[config.mk]
export PLATFORM = asap7
export DESIGN_NAME = cpu_issue_seq_flat
export DESIGN_NICKNAME = d
export VERILOG_FILES = /design/src/rtl/cpu_issue_seq_if.sv /design/src/rtl/cpu_issue_seq.sv /design/src/flat_wrapper.sv
export SDC_FILE = /design/constraint.sdc
export NUM_CORES = 1
export LEC_CHECK = 0
export CAP_MARGIN = 20
export CORE_UTILIZATION = 30
export CORNER = BC
export CTS_CLUSTER_SIZE = 16
export DETAILED_ROUTE_END_ITERATION = 16
export DONT_BUFFER_PORTS = 1
export GPL_TIMING_DRIVEN = 0
export HOLD_SLACK_MARGIN = 5.0
export PLACE_DENSITY_LB_ADDON = 0.15
export SYNTH_ARGS = -nofsm -noshare
export SYNTH_HDL_FRONTEND = slang
export SYNTH_SLANG_ARGS = --single-unit
[constraint.sdc]
# times in ps, capacitances in fF
create_clock -name clk -period 200 [get_ports clk]
set_input_delay 40 -clock clk [delete_from_list [all_inputs] [get_ports clk]]
set_output_delay 40 -clock clk [all_outputs]
set_load 1 [all_outputs]
[src/rtl/cpu_issue_seq_if.sv]
// -----------------------------------------------------------------------------
// cpu_issue_seq_if
//
// Groups the two buses around the issue sequencer:
//   - the instruction byte stream from upstream (valid/ready handshake)
//   - the operand/result path to and from the 4-bit ALU
//
// Signals:
//   instr_byte  [7:0]  instruction or immediate byte from upstream
//   instr_valid        instr_byte is valid
//   instr_ready        sequencer accepts instr_byte this cycle
//   alu_opcode  [2:0]  ALU opcode
//   alu_in_1    [3:0]  ALU first operand  (R[rd])
//   alu_in_2    [3:0]  ALU second operand (R[rs] or immediate)
//   alu_en             ALU enable
//   alu_out     [3:0]  ALU result
//
// Modports:
//   master : environment side (instruction source + ALU)
//   slave  : sequencer side
// -----------------------------------------------------------------------------
interface cpu_issue_seq_if;
  logic [7:0] instr_byte;
  logic       instr_valid;
  logic       instr_ready;
  logic [2:0] alu_opcode;
  logic [3:0] alu_in_1;
  logic [3:0] alu_in_2;
  logic       alu_en;
  logic [3:0] alu_out;

  modport master (
    output instr_byte,
    output instr_valid,
    input  instr_ready,
    input  alu_opcode,
    input  alu_in_1,
    input  alu_in_2,
    input  alu_en,
    output alu_out
  );

  modport slave (
    input  instr_byte,
    input  instr_valid,
    output instr_ready,
    output alu_opcode,
    output alu_in_1,
    output alu_in_2,
    output alu_en,
    input  alu_out
  );
endinterface : cpu_issue_seq_if

[src/rtl/cpu_issue_seq.sv]
// -----------------------------------------------------------------------------
// cpu_issue_seq
//
// Instruction issue sequencer in front of the 4-bit ALU. Accepts instruction
// bytes over a valid/ready handshake, reads operands from a 4x4-bit register
// file, drives the ALU for ALU_LAT cycles and writes the result back into the
// destination register.
//
// Instruction byte: [7:5] op, [4:3] rd, [2:1] rs, [0] I.
//   I=1: a second byte follows; its [3:0] is the immediate, [7:4] ignored.
//
// Sequence: FETCH -> (IMM) -> EXEC -> (WAIT x ALU_LAT-1) -> WB -> FETCH
//
// Parameters:
//   ALU_LAT  cycles from first ALU-enabled cycle to the cycle alu_out is
//            sampled (1..7)
//
// Ports:
//   clk        system clock, rising edge
//   rst_n      asynchronous active-low reset
//   ena        design enable; when 0 the block is frozen
//   bus        instruction handshake + ALU bus (slave modport)
//   retire     one-cycle pulse in the writeback cycle
//   busy       high in every state except FETCH
//   zero_flag  result-was-zero flag, updated in writeback
//   dbg_sel    register readback select
//   dbg_data   combinational R[dbg_sel]
//
// Configuration macro:
//   ISSUE_ZERO_FLAG_EN  when defined, zero_flag is a register updated on
//                       every writeback; otherwise it is tied to 0.
// -----------------------------------------------------------------------------
module cpu_issue_seq #(
  parameter int unsigned ALU_LAT = 1
) (
  input  logic                  clk,
  input  logic                  rst_n,
  input  logic                  ena,
  cpu_issue_seq_if.slave        bus,
  output logic                  retire,
  output logic                  busy,
  output logic                  zero_flag,
  input  logic [1:0]            dbg_sel,
  output logic [3:0]            dbg_data
);

  typedef enum logic [2:0] {
    S_FETCH = 3'd0,
    S_IMM   = 3'd1,
    S_EXEC  = 3'd2,
    S_WAIT  = 3'd3,
    S_WB    = 3'd4
  } state_t;

  localparam logic [2:0] CNT_LOAD = 3'(ALU_LAT - 1);

  state_t     state_q, state_d;
  logic [2:0] cnt_q,   cnt_d;

  // Fields that must survive past the fetch cycle. rs and I are consumed in
  // the fetch cycle itself (operand select / next-state choice), so only the
  // opcode and destination are kept.
  logic [2:0] op_q;
  logic [1:0] rd_q;

  // Registered ALU drive; loaded only on entry to EXEC, held otherwise.
  logic [2:0] opcode_q, opcode_d;
  logic [3:0] in1_q,    in1_d;
  logic [3:0] in2_q,    in2_d;
  logic       ops_load;

  logic       fetch_hs;
  logic       wb_we;

  logic [3:0] regs_q [4];

  // ---------------------------------------------------------------------------
  // Next-state / output decode. Everything is gated by ena so that a frozen
  // block neither advances nor handshakes nor drives the ALU.
  // ---------------------------------------------------------------------------
  always_comb begin
    // NOTE: every signal written here gets a default first; a path that skips
    // an assignment would otherwise infer a latch.
    state_d         = state_q;
    cnt_d           = cnt_q;
    opcode_d        = opcode_q;
    in1_d           = in1_q;
    in2_d           = in2_q;
    ops_load        = 1'b0;
    fetch_hs        = 1'b0;
    wb_we           = 1'b0;
    bus.instr_ready = 1'b0;
    bus.alu_en      = 1'b0;
    retire          = 1'b0;

    if (ena) begin
      unique case (state_q)
        S_FETCH: begin
          bus.instr_ready = 1'b1;
          if (bus.instr_valid) begin
            fetch_hs = 1'b1;
            if (bus.instr_byte[0]) begin
              state_d = S_IMM;
            end else begin
              // Register form: operands come straight from the byte being
              // accepted, since op/rd/rs are not latched yet.
              state_d  = S_EXEC;
              ops_load = 1'b1;
              opcode_d = bus.instr_byte[7:5];
              in1_d    = regs_q[bus.instr_byte[4:3]];
              in2_d    = regs_q[bus.instr_byte[2:1]];
            end
          end
        end

        S_IMM: begin
          bus.instr_ready = 1'b1;
          if (bus.instr_valid) begin
            state_d  = S_EXEC;
            ops_load = 1'b1;
            opcode_d = op_q;
            in1_d    = regs_q[rd_q];
            in2_d    = bus.instr_byte[3:0];
          end
        end

        S_EXEC: begin
          bus.alu_en = 1'b1;
          cnt_d      = CNT_LOAD;
          state_d    = (ALU_LAT == 1) ? S_WB : S_WAIT;
        end

        S_WAIT: begin
          bus.alu_en = 1'b1;
          cnt_d      = cnt_q - 3'd1;
          // Leave on the cycle the counter reaches zero; <= also guards
          // against a stray zero so the FSM can never stall here.
          if (cnt_q <= 3'd1) begin
            state_d = S_WB;
          end
        end

        S_WB: begin
          retire  = 1'b1;
          wb_we   = 1'b1;
          state_d = S_FETCH;
        end

        default: begin
          state_d = S_FETCH;
        end
      endcase
    end
  end

  // ---------------------------------------------------------------------------
  // Control state and operand registers
  // ---------------------------------------------------------------------------
  always_ff @(posedge clk or negedge rst_n) begin
    // NOTE: sequential state uses non-blocking assignments so every register
    // samples the pre-edge values regardless of statement order.
    if (!rst_n) begin
      state_q  <= S_FETCH;
      cnt_q    <= 3'd0;
      op_q     <= 3'd0;
      rd_q     <= 2'd0;
      opcode_q <= 3'd0;
      in1_q    <= 4'd0;
      in2_q    <= 4'd0;
    end else begin
      state_q <= state_d;
      cnt_q   <= cnt_d;
      if (fetch_hs) begin
        op_q <= bus.instr_byte[7:5];
        rd_q <= bus.instr_byte[4:3];
      end
      if (ops_load) begin
        opcode_q <= opcode_d;
        in1_q    <= in1_d;
        in2_q    <= in2_d;
      end
    end
  end

  // ---------------------------------------------------------------------------
  // Register file
  // ---------------------------------------------------------------------------
  always_ff @(posedge clk or negedge rst_n) begin
    // NOTE: the register file is architecturally cleared by reset, so it is
    // built from resettable flops rather than an inferred RAM.
    if (!rst_n) begin
      for (int i = 0; i < 4; i++) begin
        regs_q[i] <= 4'd0;
      end
    end else if (wb_we) begin
      regs_q[rd_q] <= bus.alu_out;
    end
  end

  // ---------------------------------------------------------------------------
  // Zero flag
  // ---------------------------------------------------------------------------
`ifdef ISSUE_ZERO_FLAG_EN
  logic zero_q;

  always_ff @(posedge clk or negedge rst_n) begin
    if (!rst_n) begin
      zero_q <= 1'b0;
    end else if (wb_we) begin
      zero_q <= (bus.alu_out == 4'h0);
    end
  end

  assign zero_flag = zero_q;
`else
  assign zero_flag = 1'b0;
`endif

  // ---------------------------------------------------------------------------
  // Outputs
  // ---------------------------------------------------------------------------
  assign bus.alu_opcode = opcode_q;
  assign bus.alu_in_1   = in1_q;
  assign bus.alu_in_2   = in2_q;
  assign busy           = (state_q != S_FETCH);

  // Reads the current contents, so in the WB cycle R[rd] still shows the
  // old value; the written value appears the following cycle.
  assign dbg_data = regs_q[dbg_sel];

endmodule : cpu_issue_seq

[src/flat_wrapper.sv]
// flat-port wrapper written by rule: the top's interface ports become plain ports
module cpu_issue_seq_flat 
#(
  parameter int unsigned ALU_LAT = 1
)
  (clk, rst_n, ena, retire, busy, zero_flag, dbg_sel, dbg_data, bus_instr_byte, bus_instr_valid, bus_instr_ready, bus_alu_opcode, bus_alu_in_1, bus_alu_in_2, bus_alu_en, bus_alu_out);
  cpu_issue_seq_if bus_i ();
  input  logic clk;
  input  logic rst_n;
  input  logic ena;
  output logic retire;
  output logic busy;
  output logic zero_flag;
  input  logic [1:0] dbg_sel;
  output logic [3:0] dbg_data;
  input wire logic [$bits(bus_i.instr_byte)-1:0] bus_instr_byte;
  input wire logic [$bits(bus_i.instr_valid)-1:0] bus_instr_valid;
  output wire logic [$bits(bus_i.instr_ready)-1:0] bus_instr_ready;
  output wire logic [$bits(bus_i.alu_opcode)-1:0] bus_alu_opcode;
  output wire logic [$bits(bus_i.alu_in_1)-1:0] bus_alu_in_1;
  output wire logic [$bits(bus_i.alu_in_2)-1:0] bus_alu_in_2;
  output wire logic [$bits(bus_i.alu_en)-1:0] bus_alu_en;
  input wire logic [$bits(bus_i.alu_out)-1:0] bus_alu_out;
  assign bus_i.instr_byte = bus_instr_byte;
  assign bus_i.instr_valid = bus_instr_valid;
  assign bus_instr_ready = bus_i.instr_ready;
  assign bus_alu_opcode = bus_i.alu_opcode;
  assign bus_alu_in_1 = bus_i.alu_in_1;
  assign bus_alu_in_2 = bus_i.alu_in_2;
  assign bus_alu_en = bus_i.alu_en;
  assign bus_i.alu_out = bus_alu_out;
  cpu_issue_seq #(.ALU_LAT(ALU_LAT)) u_core (.clk(clk), .rst_n(rst_n), .ena(ena), .bus(bus_i), .retire(retire), .busy(busy), .zero_flag(zero_flag), .dbg_sel(dbg_sel), .dbg_data(dbg_data));
endmodule
==> impl_metrics.toml, run 1 <==
[synth]
syn_area_um2 = 36.8
synth.largest_area_cell = "DFFASRHQNx1"
synth_area_leaders = "DFFASRHQNx1 (39%), NAND2x1 (11%), OA211x2 (9.5%)"
synth.top_cell.area_share = 0.392
synth_seq_cells = 38
syn_inst = 279
seq_area_frac_synth = 0.392
yosysWarnings = 1
synth_cell_type_count = 30
avgSynthCellArea_um2 = 0.132

[final_layout]
final_cell_mix = "NAND2x1 (46), DFFASRHQNx1 (38), TIEHIx1 (38), INVx1 (37), OA211x2 (30)"
multi_input_comb_area_um2 = 18.6
drive_above_1_share = 0.336
seq_area_um2 = 14.4
layout_commonest_cell = "NAND2x1"
instances_no_fill = 428
area_growth_syn_to_layout_pct = 18.4
nets = 365
diodes = 0
fill_cells = 655

[timing]
rsz0062_at_grt = "no"
skew_ps = 2.07
min_period_ps = 195
holdWs_ps = 8.29
worst_slew_pin_slew_ps = 126
maxSlewViolCount = 0
fmaxAchievable_ghz = 5.13
fin_setup_tns_ps = 0
setup_viol = 0
hold_viol = 0
fin_crit_sh = 0.974
slew_headroom = 0.605

[grt]
grt_pass1_vias = 2493
grt_use_total = 0.0613
grt_max_degree = 39
grt_remaining_overflow = 0
grt_pass1_wl_um = 1300

[worst_setup_path]
crit_buf_inv = 1
worstPathArrival_ps = 155
worstSetupStartpointType = "register"
cp_max_fo = 4
crit_path_top_delay_cell = "DFFASRHQNx1"
slowest_delay_ps = 57
critical-path-top-delay-family = "flip-flops"
crit_required_ps = 160
path_class = "reg2out"
r2r_slack_ps = 10
cp_cell_sequence = "INVx1, OA211x2, AO21x1"
endpoint_kind = "output pin"

[die]
ios = 38
core_um2 = 119
fp.dieW_um = 13.1
num_rows = 40
chipHeight_um = 13.1
dieArea_um2 = 171
start_util = 0.309

[place]
dpl.cell_count = 396
io_buffers = 0
hpwlAfterDp_um = 614
place_congestion = 0.561

[routing]
routed_wl_um = 825
detail_route.vias_per_cell = 6.31
dr_total_vias = 2700
ant_nets = 0
drtIter0Drc = 70
drt-pass1-iter-count = 4
routedWlPerCell_um = 1.93
drc = 0

[clocking]
cts_tree = "done"
insertion_delay_ps = 42
htreeDepth = 2
cts_num_sinks = 38
cts_buffers = 5
clockRootBuffer = "BUFx4"
cts_buffer_depth = 2
clk_pin_slew_ps = 19

[run_status]
status = "finished, final reports clean"

[power]
peakVddDrop_v = 0.0132
p_leak_nw = 21.9
power_density_nw_per_um2 = 41300

[worst_hold_path]
hold_class = "in2reg"

[run]
maxCapViolations = 0
path summary, 6_finish.rpt:
path                                           from                  endpoint  cells after the start
max                               u_core.regs_q[14]               dbg_data[2]                      3
min                               bus_instr_byte[5]  u_core.bus.alu_opcode[0]                      3
max reg2reg                       u_core.state_q[1]    u_core.bus.alu_in_2[2]                      6
min reg2reg                u_core.bus.alu_opcode[1]  u_core.bus.alu_opcode[1]                      1
max in group asynchronous                     rst_n    u_core.bus.alu_in_2[0]                      1
min in group asynchronous                     rst_n          u_core.regs_q[6]                      1
where the power goes:
part           internal, mW  leakage, nW  switching (mW)
logic                 0.505         16.7           0.447
clock network        0.0877        0.631           0.105
registers             0.500         4.60           0.152
total                  1.09         21.9           0.704
synthesized netlist by cell type:
master,n
AND4x1,3
NAND2x1,46
TIEHIx1,1
INVx1,38
OA211x2,30
AND4x2,1
BUFx3,9
AND3x1,6
BUFx4f,1
OR2x2,1
NAND2x2,1
OR4x1,4
AOI22x1,1
BUFx6f,4
OAI22x1,2
AND2x2,2
AND2x4,1
AOI21x1,6
OAI21x1,6
NOR2x1,11
TIELOx1,1
DFFASRHQNx1,38
AO22x2,2
OR3x1,5
OR5x1,6
AO21x1,19
BUFx2,7
OA31x2,4
AO22x1,2
OA21x2,21
kinds of logic (layout without fill, tap and decap cells):
family                 Yosys count  count (layout)  share of synthesized area
buffers and inverters           59              91                     0.0996
flip-flops                      38              38                      0.392
other                            2              39                    0.00238
AND/OR/NAND/NOR                 87              87                      0.219
AO/OA/AOI/OAI                   93              93                      0.288
cell type report:
| type | count | share of cell area |
|---|---|---|
| clock inverter | 2 | 0.00335 |
| inverter | 38 | 0.0385 |
| sequential | 38 | 0.331 |
| tap | 80 | 0.0536 |
| multi-input combinational | 180 | 0.427 |
| tie | 39 | 0.0392 |
| timing repair buffer | 24 | 0.0449 |
| clock buffer | 6 | 0.0157 |
| buffer | 21 | 0.0466 |
worst reg2reg max path: stages, from the launching register on:
cell and delay (ps):
DFFASRHQNx1 48, BUFx3 18, NAND2x1 25, OR2x2 26, BUFx6f 16, AND4x1 26
OA31x2 19
repair_timing:
item | 4_1_cts | 5_1_grt
setup endpoints to repair | 1 | 6
pin swaps | 0 | 0
hold buffers | 10 | 0
hold endpoints to repair | 59 | 0
resized for setup | 1 | 2
setup buffers | 1 | 13
per-layer routing:
metal / routed length, µm / track usage
M7: 0 / 0
M6: 0 / 0
M5: 37 / 0.0207
M4: 54 / 0.0186
M3: 384 / 0.118
M2: 348 / 0.144
per-stage QoR:
stage | power, mW | utilization | worst slack, ps | instance area, µm²
2_1_floorplan | 1.43 | - | 29.7 | 38.4
3_3_place_gp | 1.52 | 0.342 | 16.3 | 40.7
3_5_place_dp | 1.53 | 0.342 | 15.3 | 40.7
4_1_cts | 1.74 | 0.356 | 0.736 | 42.4
5_1_grt | 1.87 | 0.366 | 0.528 | 43.5
6_report | 1.80 | 0.366 | 5.14 | 43.5
state kept, by name (all words and copies together), names as in the netlist:
name,cells
u_core.bus.alu_in_1,4
u_core.bus.alu_in_2,4
u_core.cnt_q,3
u_core.regs_q,16
u_core.state_q,3
u_core.op_q,3
u_core.rd_q,2
u_core.bus.alu_opcode,3
Note: power is estimated with default switching activity, not from simulation.
==> inputs of run 2 (changes only) <==
--- a/config.mk
+++ b/config.mk
@@ -11,9 +11,8 @@
 export CTS_CLUSTER_SIZE = 16
 export DETAILED_ROUTE_END_ITERATION = 16
 export DONT_BUFFER_PORTS = 1
-export GPL_TIMING_DRIVEN = 0
 export HOLD_SLACK_MARGIN = 5.0
-export PLACE_DENSITY_LB_ADDON = 0.15
+export PLACE_DENSITY = 0.49
 export SYNTH_ARGS = -nofsm -noshare
 export SYNTH_HDL_FRONTEND = slang
 export SYNTH_SLANG_ARGS = --single-unit
==> run 2 against run 1 <==
- final cell count is 4.9% lower
- critical path type unchanged
- routed wire length fell by 5.1%
- non-clock buffer count is 21 lower
==> impl_metrics.toml, run 2 (synthesized netlist as in run 1, its figures left out) <==
[grt]
grt_remaining_overflow = 0
grt_pass1_vias = 2382
grt_pass1_wl_um = 1220
grt_use_total = 0.0575
grt_max_degree = 39

[routing]
drtIter0Drc = 60
detail_route.vias_per_cell = 6.33
routedWlPerCell_um = 1.92
drt-pass1-iter-count = 4
dr_total_vias = 2576
ant_nets = 0
drc = 0
routed_wl_um = 783

[run]
maxCapViolations = 0

[final_layout]
layout_commonest_cell = "NAND2x1"
drive_above_1_share = 0.294
seq_area_um2 = 14.4
multi_input_comb_area_um2 = 18.6
largest_reg_flops = 16
instances_no_fill = 407
area_growth_syn_to_layout_pct = 13.3
fill_cells = 623
diodes = 0
top_register = "u_core.regs_q"
final_cell_mix = "NAND2x1 (46), DFFASRHQNx1 (38), TIEHIx1 (38), INVx1 (37), OA211x2 (30)"
nets = 344

[worst_setup_path]
rr_startpoint = "u_core.state_q[0]"
worstPathArrival_ps = 155
cp_max_fo = 5
startpoint = "u_core.regs_q[9]"
endpoint_kind = "output pin"
r2r_slack_ps = 20
worstSetupStartpointType = "register"
r2r-end = "u_core.regs_q[6]"
critPathCapture = "dbg_data[1]"
slowest_delay_ps = 61
path_class = "reg2out"
cp_cell_sequence = "NAND2x1, OA211x2, AO21x1"
crit_required_ps = 160
ff2ff_path_depth = 5
crit_path_top_delay_cell = "DFFASRHQNx1"

[power]
p_leak_nw = 19.9
peakVddDrop_v = 0.0113
power_density_nw_per_um2 = 41600

[die]
num_rows = 40
core_um2 = 119
start_util = 0.309
fp.dieW_um = 13.1
chipHeight_um = 13.1
dieArea_um2 = 171
ios = 38

[timing]
fin_crit_sh = 0.973
hold_viol = 0
worst_slew_pin_slew_ps = 128
fmaxAchievable_ghz = 5.14
min_period_ps = 195
rsz0062_at_grt = "no"
maxSlewViolCount = 0
skew_ps = 1.64
slew_headroom = 0.600
holdWs_ps = 8.48
setup_viol = 0
fin_setup_tns_ps = 0

[clocking]
htreeDepth = 2
insertion_delay_ps = 42
cts_tree = "done"
clockRootBuffer = "BUFx4"
cts_buffers = 5
clk_pin_slew_ps = 18
cts_buffer_depth = 2
cts_num_sinks = 38

[place]
place_congestion = 0.546
dpl.cell_count = 383
hpwlAfterDp_um = 585
io_buffers = 0

[worst_hold_path]
hp-start = "bus_instr_byte[7]"
hold_class = "in2reg"

[run_status]
status = "finished, final reports clean"
run 2: changes by cell type in the layout (fill, tap and decap cells not counted), sizes merged:
cell | previous run | this run
BUF | 51 | 32
INV | 40 | 38
run 2: worst max-delay path: cells and delay by family, from the launching register on:
family,cells,cell delay [ps]
and+or+nand+nor,1,9
DFF,1,61
AOI/OAI and AO/OA,2,43
run 2: per-stage QoR:
stage / area (µm²) / total power [mW] / setup WS, ps / util
floorplan: 38.4 / 1.43 / 29.7 / -
global placement: 39.4 / 1.49 / 17.9 / 0.331
detailed placement: 39.4 / 1.49 / 14.7 / 0.331
CTS: 41.5 / 1.74 / 2.62 / 0.348
global route: 41.6 / 1.81 / 0.0298 / 0.350
finish: 41.6 / 1.73 / 5.38 / 0.350
run 2: how the worst min path moves through the flow:
stage	endpoint	slack (ps)	cells after the start
6_report	u_core.bus.alu_opcode[2]	8	3
5_1_grt	u_core.op_q[0]	6	2
4_1_cts	u_core.state_q[2]	7	2
3_5_place_dp	u_core.regs_q[6]	24	0
3_3_place_gp	u_core.regs_q[6]	24	0
2_1_floorplan	u_core.bus.alu_in_1[0]	23	0
run 2: repair_timing:
action                                 4_1_cts  5_1_grt
setup endpoints to repair                    2        2
endpoints found under the hold margin       60        0
setup buffers                                2        2
hold buffers                                12        0
resized for setup                            0        1
pin swaps                                    0        0
run 2: cell type report:
type | count | area share
multi-input cells | 180 | 0.447
flip-flops and latches | 38 | 0.346
well taps | 80 | 0.0560
repair buffers | 24 | 0.0462
tie cells | 39 | 0.0410
inverters | 38 | 0.0403
clock buffers | 8 | 0.0238
run 2: where the power goes:
part	internal, mW	switching (mW)	total (mW)
registers	0.500	0.158	0.658
clock network	0.122	0.0943	0.216
logic	0.446	0.411	0.857
run 2: layer usage:
| layer | GRT usage | wire (µm) | vias up | part of all wire |
|---|---|---|---|---|
| M4 | 0.0193 | 49 | 34 | 0.063 |
| M6 | 0 | 0 | 0 | 0 |
| M7 | 0 | 0 | - | 0 |
| M5 | 0.0187 | 33 | 2 | 0.042 |
| M1 | - | - | 1009 | - |
| M3 | 0.116 | 380 | 99 | 0.49 |
| M2 | 0.127 | 319 | 1432 | 0.41 |
